### src/rtl/piso_serializer.sv
// Double-buffered parallel-in/serial-out bit source: a holding register refills the
// shift register on the final-bit edge so consecutive words stream without a gap.
module piso_serializer #(
   parameter int WIDTH     = 32,
   parameter bit MSB_FIRST = 1'b1
) (
   input  logic                     clk,
   input  logic                     clear,
   input  logic                     load_valid,
   input  logic [WIDTH-1:0]         load_data,
   output logic                     load_ready,
   input  logic                     enable,
   output logic                     x,
   output logic                     x_valid,
   output logic                     last,
   output logic                     busy,
   output logic [$clog2(WIDTH)-1:0] bit_idx
);

   localparam int CW = $clog2(WIDTH);
   localparam logic [CW-1:0] LAST_IDX = CW'(WIDTH - 1);

   typedef enum logic {
      IDLE  = 1'b0,
      SHIFT = 1'b1
   } state_t;

   state_t           r_state;
   state_t           w_state_nxt;
   logic [WIDTH-1:0] r_sr;
   logic [WIDTH-1:0] r_hr;
   logic             r_hr_full;
   logic [CW-1:0]    r_cnt;

   logic w_accept;
   logic w_final;
   logic w_xfer;
   logic w_shift;

   assign w_accept = load_valid && !r_hr_full && !clear;
   assign w_final  = (r_state == SHIFT) && enable && (r_cnt == LAST_IDX);
   assign w_xfer   = r_hr_full && ((r_state == IDLE) || w_final);
   // The final-bit shift toward IDLE empties SR, which keeps x at 0 while idle.
   assign w_shift  = (r_state == SHIFT) && enable && !w_xfer;

   // State register.
   always_ff @(posedge clk) begin
      if (clear) begin
         r_state <= IDLE;
      end else begin
         r_state <= w_state_nxt;
      end
   end

   // Next-state decode.
   always_comb begin
      w_state_nxt = r_state;
      case (r_state)
         IDLE: begin
            if (r_hr_full) begin
               w_state_nxt = SHIFT;
            end else begin
               w_state_nxt = IDLE;
            end
         end
         SHIFT: begin
            if (w_final && !r_hr_full) begin
               w_state_nxt = IDLE;
            end else begin
               w_state_nxt = SHIFT;
            end
         end
         default: w_state_nxt = IDLE;
      endcase
   end

   // Holding register, shift register and bit counter.
   always_ff @(posedge clk) begin
      if (clear) begin
         r_sr      <= '0;
         r_hr      <= '0;
         r_hr_full <= 1'b0;
         r_cnt     <= '0;
      end else begin
         if (w_xfer) begin
            r_sr      <= r_hr;
            r_hr_full <= 1'b0;
            r_cnt     <= '0;
         end else if (w_shift) begin
            if (MSB_FIRST) begin
               r_sr <= {r_sr[WIDTH-2:0], 1'b0};
            end else begin
               r_sr <= {1'b0, r_sr[WIDTH-1:1]};
            end
            if (w_final) begin
               r_cnt <= '0;
            end else begin
               r_cnt <= r_cnt + CW'(1);
            end
         end else begin
            r_sr  <= r_sr;
            r_cnt <= r_cnt;
         end
         if (w_accept) begin
            r_hr      <= load_data;
            r_hr_full <= 1'b1;
         end else begin
            r_hr <= r_hr;
         end
      end
   end

   // Output decode from registered state only (load_ready also sees clear).
   always_comb begin
      x_valid    = (r_state == SHIFT);
      last       = (r_state == SHIFT) && (r_cnt == LAST_IDX);
      busy       = (r_state == SHIFT) || r_hr_full;
      bit_idx    = r_cnt;
      x          = MSB_FIRST ? r_sr[WIDTH-1] : r_sr[0];
      load_ready = !r_hr_full && !clear;
   end

endmodule

### config.mk
export PLATFORM = asap7
export DESIGN_NAME = piso_serializer
export DESIGN_NICKNAME = d
export VERILOG_FILES = /design/src/rtl/piso_serializer.sv
export SDC_FILE = /design/constraint.sdc
export NUM_CORES = 1
export LEC_CHECK = 0
export BUFFER_PORTS_ARGS = -buffer_cell BUFx2_ASAP7_75t_R
export CAP_MARGIN = 20
export CORE_MARGIN = 1
export CORE_UTILIZATION = 45
export CORNER = BC
export DETAILED_ROUTE_END_ITERATION = 10
export MAX_ROUTING_LAYER = M5
export PLACE_DENSITY_LB_ADDON = 0.25
export SETUP_SLACK_MARGIN = 50.0
export SYNTH_ARGS = -nofsm -noshare
export SYNTH_HDL_FRONTEND = slang
export SYNTH_SLANG_ARGS = --single-unit
### constraint.sdc
# times in ps, capacitances in fF
create_clock -name clk -period 220 [get_ports clk]
set_input_delay 44 -clock clk [delete_from_list [all_inputs] [get_ports clk]]
set_output_delay 44 -clock clk [all_outputs]
set_load 5 [all_outputs]
==> flow_metrics.tcl, run 1 <==
set metrics [dict create \
    clock_sinks 71 \
    leakage_nw 42.4 \
    io_pins 46 \
    rsz0062_at_grt "yes" \
    routedWlPerCell_um 2.04 \
    drt-initial-drc-count 114 \
    clkLatencyLatePin_ps 47 \
    ys_seq_area_frac 0.358 \
    fin_crit_ps 201 \
    cts_tree "done" \
    cp-start-kind "flop" \
    final_cell_mix "DFFHQNx1, INVx1, BUFx2" \
    setup_viol 0 \
    hold_ws_ps 8.83 \
    yosys_warnings 1 \
    r2r_cells 7 \
    syn2layout_area_growth_pct 16.0 \
    avgSynthCellArea_um2 0.139 \
    syn_inst 417 \
    wl_um 1130 \
    final_common_cell "DFFHQNx1" \
    clk_path_buf_depth 2 \
    skew_ps 3.27 \
    tns_ps 0 \
    post_drt_via_cell_ratio 7.21 \
    use_m2 0.201 \
    relSlewSlack 0.663 \
    peakVddDrop_uv 6710 \
    grt_util_m3 0.142 \
    grt-busiest-layer "M2" \
    via_count 3980 \
    root_buffer "BUFx4" \
    worst_pin_slew_ps 108 \
    end_kind "output port" \
    rows 41 \
    ant_nets 0 \
    grt_start_max_net_pins 54 \
    arrival_ps 157 \
    drc 0 \
    yosys.area.top_type_share 0.358 \
    drive_gt1_frac 0.526 \
    synth_nets 453 \
    max-cap-violations 0 \
    dieArea_um2 178 \
    cts_made_buffers 9 \
    final_nets 501 \
    hold_viol_final 0 \
    synth_top_cell_by_area "DFFHQNx1" \
    p_per_area_nw_per_um2 18400 \
    gr-usage-all-layers 0.103 \
    htree_levels 3 \
    ys_seq_elements 71 \
    clkTransAtPathRegs_ps 19 \
    dp_hpwl_um 692 \
    yosysUniqueCellTypes 31 \
    max_clock_freq_ghz 4.96 \
    m4_usage 0.0224 \
    place.port_buffers 45 \
    core_um2 125 \
    finalMaxSlewViolations 0 \
    gr-total-overflow 0 \
    hold_path_depth 2 \
    start_util 0.463 \
    synth.cell_area_um2 57.9 \
    crit_fanout 3 \
    grt_pass1_wl_um 1860 \
    hold_class "in2reg" \
    grt_pass1_vias 3767 \
    die_w_um 13.3 \
    drt_first_pass_iters 4 \
    fp.dieH_um 13.3 \
    path_class "reg2out" \
    min_period_over_period 0.916 \
    n_antenna_cell 0 \
    required_ps 176 \
    cts_hold_buf 0 \
    status "completed" \
    place.gp.congestion 0.557 \
    synth_area_leaders "DFFHQNx1, AOI221x1, AO221x2" \
]
## area by class of cell
type | count | area, µm²
inverter | 45 | 2.10
clock inverter | 2 | 0.175
multi-input combinational | 255 | 31.4
sequential | 71 | 20.7
fill | 624 | 57.8
timing repair buffer | 83 | 8.25
clock buffer | 14 | 2.06
tap | 82 | 2.39
## repair_timing
item / CTS / global route
setup endpoints to repair: 72 / 59
pin swaps: 7 / 5
resized for setup: 33 / 16
setup buffers: 15 / 1
gates cloned: 3 / 3
## critical path: stages (launching register included)
cell	delay, ps
DFFHQNx1	39
OR5x1	42
NOR2x1	11
BUFx3	17
## flip-flops by register name (all words and copies together) (netlist names)
name / flops
r_hr_full: 1
r_sr: 32
r_hr: 32
bit_idx: 5
x_valid: 1
## final timing paths
kind	slack [ps]	from	endpoint
worst min register to register	46	r_hr[0]	r_hr[0]
worst max register to register	20	bit_idx[3]	r_sr[20]
worst min-delay path	9	load_data[9]	r_hr[9]
worst max-delay path	19	bit_idx[3]	last
## cells in the mapped netlist, drive strengths merged
cell type and number:
OR4 3, AND2 6, AND3 1, AO221 31
AO21 1, INV 45, AOI21 1, XNOR2 1
OR2 32, BUF 49, OAI21 35, OR3 3
NAND2 5, OA211 32, OA21 32, OR5 1
AOI221 31, DFFHQN 71, NOR2 32, AND4 4
AO33 1
## routing by layer
| layer | wire length, µm | vias to the layer above | share of wire |
|---|---|---|---|
| M7 | 0 | - | 0 |
| M6 | 0 | 0 | 0 |
| M5 | 29 | 0 | 0.026 |
| M4 | 82 | 38 | 0.073 |
| M3 | 513 | 180 | 0.45 |
| M2 | 502 | 2159 | 0.45 |
| M1 | - | 1603 | - |
## report_power, final
group | internal [mW] | switching, mW
sequential | 0.529 | 0.0252
clock | 0.246 | 0.190
combinational | 0.114 | 0.134
total | 0.889 | 0.349
## stage by stage
stage	util	instances	setup slack, ps	area (µm²)	power (mW)
floorplan	-	417	24.0	58.7	0.771
global placement	0.490	514	23.5	61.3	0.785
detailed placement	0.490	514	20.6	61.3	0.786
CTS	0.529	548	17.7	66.1	1.23
global route	0.537	552	11.5	67.1	1.27
finish	0.537	552	18.5	67.1	1.24
## logic make-up after synthesis
group | share of synthesized area
compound gates | 0.392
xor+xnor | 0.00277
buf+inv | 0.109
flops | 0.358
simple gates | 0.138
No activity file was read; power rests on OpenSTA's default activity.
==> run 2, diff against run 1 <==
--- a/config.mk
+++ b/config.mk
@@ -7,6 +7,8 @@
 export LEC_CHECK = 0
 export BUFFER_PORTS_ARGS = -buffer_cell BUFx2_ASAP7_75t_R
 export CAP_MARGIN = 20
+export CELL_PAD_IN_SITES_DETAIL_PLACEMENT = 0
+export CELL_PAD_IN_SITES_GLOBAL_PLACEMENT = 1
 export CORE_MARGIN = 1
 export CORE_UTILIZATION = 45
 export CORNER = BC
==> run 2 against run 1 <==
Largest power group unchanged. Highest routed layer unchanged. Clock power grew 6.0%. Clock-buffer cell count stayed put. Sequential power is essentially flat. Combinational power is 2% higher. Critical path type unchanged. Flip-flop and latch count stayed put. Via count down 0.53%. Global-route usage grew 0.23 points.
==> flow_metrics.tcl, run 2 (synthesized netlist as in run 1, its figures left out) <==
set metrics [dict create \
    start_util 0.463 \
    r2r_cells 7 \
    placed_cell_area_um2 61.2 \
    drive_gt1_frac 0.538 \
    max_clock_freq_ghz 4.94 \
    final_cell_mix "DFFHQNx1, INVx1, BUFx2" \
    status "completed" \
    hold_class "in2reg" \
    arrival_ps 159 \
    required_ps 176 \
    critPathBufInv 1 \
    setup_viol 0 \
    final_common_cell "DFFHQNx1" \
    io_pins 46 \
    r2r-end "r_sr[19]" \
    max-cap-violations 0 \
    finalMaxSlewViolations 0 \
    critPathTopFamily "simple AND/OR/NAND/NOR gates" \
    clk_path_buf_depth 2 \
    slowest_stage "OR5x1" \
    holdPathEnd "r_hr[14]" \
    htree_levels 3 \
    place.gp.congestion 0.601 \
    grt-busiest-layer "M2" \
    use_m2 0.210 \
    cp-start-kind "flop" \
    fp.dieH_um 13.3 \
    peakVddDrop_uv 6840 \
    grt_pass1_vias 3716 \
    grt_util_m3 0.141 \
    m4_usage 0.0237 \
    post_drt_via_cell_ratio 7.09 \
    dp_hpwl_um 713 \
    worstHoldStart "load_data[14]" \
    skew_ps 3.03 \
    clkTransAtPathRegs_ps 19 \
    rsz0062_at_grt "yes" \
    leakage_nw 44.0 \
    final_nets 507 \
    crit_chain "OR5x1 > NOR2x1 > BUFx3" \
    tns_ps 0 \
    routedWlPerCell_um 2.06 \
    wl_um 1150 \
    rows 41 \
    slowest_delay_ps 43 \
    die_w_um 13.3 \
    worst_pin_slew_ps 79.6 \
    hold_path_depth 2 \
    min_period_over_period 0.921 \
    drt_first_pass_iters 4 \
    rrSetupSlack_ps 21 \
    cts_tree "done" \
    ant_nets 0 \
    grt_pass1_wl_um 1870 \
    syn2layout_area_growth_pct 18.1 \
    end_kind "output port" \
    path_class "reg2out" \
    drc 0 \
    dieArea_um2 178 \
    fin_crit_ps 203 \
    place.port_buffers 45 \
    grt_start_max_net_pins 58 \
    n_antenna_cell 0 \
    gr-usage-all-layers 0.105 \
    via_count 3959 \
    relSlewSlack 0.751 \
    hold_viol_final 0 \
    drt-initial-drc-count 103 \
    clkLatencyLatePin_ps 48 \
    core_um2 125 \
    cts_made_buffers 9 \
    p_per_area_nw_per_um2 18600 \
    gr-total-overflow 0 \
    root_buffer "BUFx4" \
    clock_sinks 71 \
    r2r_start "bit_idx[1]" \
    final_cell_area_um2 68.3 \
    crit_fanout 3 \
]
run 2: changes by cell type in the layout (fill, tap and decap cells not counted), moves of 2 or more:
| cell | previous run | this run |
|---|---|---|
| BUFx3 | 26 | 28 |
| AND2x4 | 4 | 6 |
| BUFx6f | 18 | 22 |
| AND2x2 | 4 | 1 |
| INVx3 | 2 | 5 |
run 2: cell type report:
cell class	instances	area [µm²]
Clock buffer	14	2.26
Clock inverter	2	0.146
Fill cell	634	56.6
Inverter	45	2.14
Multi-Input combinational cell	254	31.5
Sequential cell	71	20.7
Tap cell	82	2.39
Timing Repair Buffer	90	9.13
run 2: timing repair:
action | 4_1_cts | 5_1_grt
hold buffers | 0 | 0
pin swaps | 8 | 4
cloned | 6 | 0
setup buffers | 13 | 10
gates resized for setup | 56 | 18
setup endpoints to repair | 74 | 78
run 2: through the flow:
step | utilization | hold slack [ps] | power, mW | cells | setup WS (ps)
after global placement | 0.490 | 46.1 | 0.783 | 513 | 10.2
after detailed placement | 0.490 | 46.2 | 0.785 | 513 | 8.34
after floorplan | - | 44.7 | 0.771 | 417 | 24.0
final | 0.547 | 8.75 | 1.27 | 558 | 17.5
after CTS | 0.534 | 8.35 | 1.27 | 548 | 16.0
after global routing | 0.547 | 5.87 | 1.30 | 558 | 12.3
run 2: worst reg2reg max path: cells and delay by family, from the launching register on:
kind	cells	stage delay, ps
buffers and inverters	3	54
AOI/OAI and AO/OA	2	37
DFF	1	40
and+or+nand+nor	2	60
run 2: metal layers:
| metal | wire length [µm] | part of all wire | vias to the layer above |
|---|---|---|---|
| M6 | 0 | 0 | 0 |
| M3 | 520 | 0.45 | 185 |
| M5 | 25 | 0.022 | 0 |
| M2 | 518 | 0.45 | 2123 |
| M4 | 86 | 0.075 | 37 |
| M7 | 0 | 0 | - |
| M1 | - | - | 1614 |
run 2: report_power, final:
part	total (mW)	switching (mW)	internal, mW
logic	0.253	0.134	0.118
clock network	0.462	0.187	0.275
registers	0.556	0.0262	0.529
run 2: worst max-delay path by stage:
stage | startpoint | end | slack, ps | cells after the start
floorplan | bit_idx[3] | r_sr[10] | 24 | 5
global placement | r_hr_full | r_sr[13] | 10 | 4
detailed placement | r_hr_full | r_sr[5] | 8 | 4
CTS | bit_idx[3] | last | 16 | 3
global route | bit_idx[1] | last | 12 | 3
finish | bit_idx[1] | last | 17 | 3
==> run 3, diff against run 2 <==
--- a/config.mk
+++ b/config.mk
@@ -13,7 +13,6 @@
 export CORE_UTILIZATION = 45
 export CORNER = BC
 export DETAILED_ROUTE_END_ITERATION = 10
-export MAX_ROUTING_LAYER = M5
 export PLACE_DENSITY_LB_ADDON = 0.25
 export SETUP_SLACK_MARGIN = 50.0
 export SYNTH_ARGS = -nofsm -noshare
==> constraint.sdc (replaced) <==
# times in ps, capacitances in fF
create_clock -name clk -period 230 [get_ports clk]
set_input_delay 46 -clock clk [delete_from_list [all_inputs] [get_ports clk]]
set_output_delay 46 -clock clk [all_outputs]
set_load 5 [all_outputs]
==> run 3 against run 2 <==
Via count up 0.76%. Combinational power fell by 6%. Worst setup slack better by 10 ps. Largest cell class unchanged. Sequential share of layout area up 0.69 points. Utilization is 1.3 points lower. Register-to-register slack better by 11 ps.
==> flow_metrics.tcl, run 3 (synthesized netlist as in run 1, its figures left out) <==
set metrics [dict create \
    cts_tree "done" \
    setup_viol 0 \
    grt_pass1_vias 3496 \
    path_class "reg2out" \
    max-cap-violations 0 \
    m4_usage 0.0230 \
    grt_pass1_wl_um 1760 \
    skew_ps 3.83 \
    hold_viol_final 0 \
    critPathTopFamily "simple AND/OR/NAND/NOR gates" \
    dp_hpwl_um 689 \
    hold_class "in2reg" \
    drt_first_pass_iters 4 \
    clockPowerShare 0.327 \
    place.port_buffers 45 \
    rsz0062_at_grt "yes" \
    final_nets 501 \
    internal_power_uw 811 \
    leakage_nw 41.9 \
    final_cell_mix "DFFHQNx1, INVx1, BUFx2" \
    gr-total-overflow 0 \
    relSlewSlack 0.710 \
    root_buffer "BUFx4" \
    use_m2 0.197 \
    fillCellCount 632 \
    clock_sinks 71 \
    fp.dieH_um 13.3 \
    n_antenna_cell 0 \
    end_kind "output port" \
    fin_crit_ps 202 \
    drt-initial-drc-count 138 \
    gr-usage-all-layers 0.0755 \
    clkLatencyLatePin_ps 48 \
    combPwrFrac 0.208 \
    switching_share 0.289 \
    peakVddDrop_uv 6970 \
    drive_gt1_frac 0.521 \
    cts_made_buffers 9 \
    status "completed" \
    required_ps 184 \
    final_common_cell "DFFHQNx1" \
    critPathBufInv 1 \
    start_util 0.463 \
    slowest_delay_ps 42 \
    p_per_area_nw_per_um2 17100 \
    multi_input_area_um2 31.4 \
    slowest_stage "DFFHQNx1" \
    grt_start_max_net_pins 64 \
    max_clock_freq_ghz 4.95 \
    syn2layout_area_growth_pct 15.4 \
    p_sw_uw 330 \
    grt-busiest-layer "M2" \
    finalMaxSlewViolations 0 \
    dieArea_um2 178 \
    core_um2 125 \
    via_count 3989 \
    arrival_ps 156 \
    cts_hold_buf 0 \
    min_period_over_period 0.879 \
    htree_levels 3 \
    regArea_um2 20.7 \
    crit_fanout 2 \
    cp-start-kind "flop" \
    io_pins 46 \
    drc 0 \
    tns_ps 0 \
    seq_power_share 0.465 \
    clkTransAtPathRegs_ps 20 \
    place.gp.congestion 0.549 \
    crit_chain "OR5x1 > NOR2x1 > BUFx3" \
    clk_path_buf_depth 2 \
    routedWlPerCell_um 2.01 \
    post_drt_via_cell_ratio 7.23 \
    grt_util_m3 0.125 \
    wl_um 1110 \
    placed_cell_area_um2 60.9 \
    rows 41 \
    ant_nets 0 \
    die_w_um 13.3 \
    worst_pin_slew_ps 92.8 \
    final_cell_area_um2 66.8 \
]
==> run 3: changes by cell type in the layout (fill, tap and decap cells not counted), sizes merged <==
cell  delta
INV      +2
BUF      -8
==> run 3: worst register-to-register path, stage delays in order, from the launching register on <==
cell and delay (ps):
DFFHQNx1 42, OR5x1 39, BUFx3 18, OAI21x1 10
BUFx6f 20, BUFx12f 19, AOI221x1 17, AO221x2 30
==> run 3: final cells by class <==
cell class / instances / area share
Clock buffer: 12 / 0.0249
Multi-Input combinational cell: 254 / 0.471
Clock inverter: 4 / 0.00437
Sequential cell: 71 / 0.310
Tap cell: 82 / 0.0358
Timing Repair Buffer: 84 / 0.123
Inverter: 45 / 0.0312
==> run 3: path summary, 6_finish.rpt <==
check / slack (ps) / end / cells past startpoint / start
min reg2reg: 46 / r_hr[20] / 2 / r_hr[20]
min: 10 / r_hr[29] / 2 / load_data[29]
max: 28 / last / 3 / bit_idx[2]
max reg2reg: 33 / r_sr[4] / 7 / bit_idx[2]
==> run 3: what timing repair did <==
action / in CTS / in global routing
setup endpoints to repair: 70 / 75
cloned: 3 / 1
setup buffers: 11 / 9
resized for setup: 26 / 17
pin swaps: 4 / 4
==> run 3: power groups by stage <==
stage / sequential [mW] / combinational [mW] / clock (mW)
2_1_floorplan: 0.545 / 0.188 / 0
3_3_place_gp: 0.547 / 0.200 / 0
6_report: 0.531 / 0.237 / 0.373
4_1_cts: 0.531 / 0.227 / 0.376
3_5_place_dp: 0.548 / 0.201 / 0
5_1_grt: 0.532 / 0.247 / 0.389
==> run 3: per-stage QoR <==
| stage | power, mW | hold WS [ps] | setup WS, ps | instances | util |
|---|---|---|---|---|---|
| floorplan | 0.733 | 44.9 | 33.9 | 417 | - |
| global placement | 0.748 | 46.1 | 29.6 | 512 | 0.487 |
| detailed placement | 0.749 | 46.6 | 25.7 | 512 | 0.487 |
| CTS | 1.13 | 10.3 | 28.7 | 542 | 0.523 |
| global route | 1.17 | 8.41 | 23.0 | 552 | 0.534 |
| finish | 1.14 | 10.3 | 27.8 | 552 | 0.534 |
==> run 3: layer usage <==
metal	routed length [µm]	part of all wire	vias to the layer above
M3	482	0.44	221
M6	0	0	0
M7	0	0	-
M2	497	0.45	2128
M5	36	0.033	0
M1	-	-	1602
M4	91	0.082	38
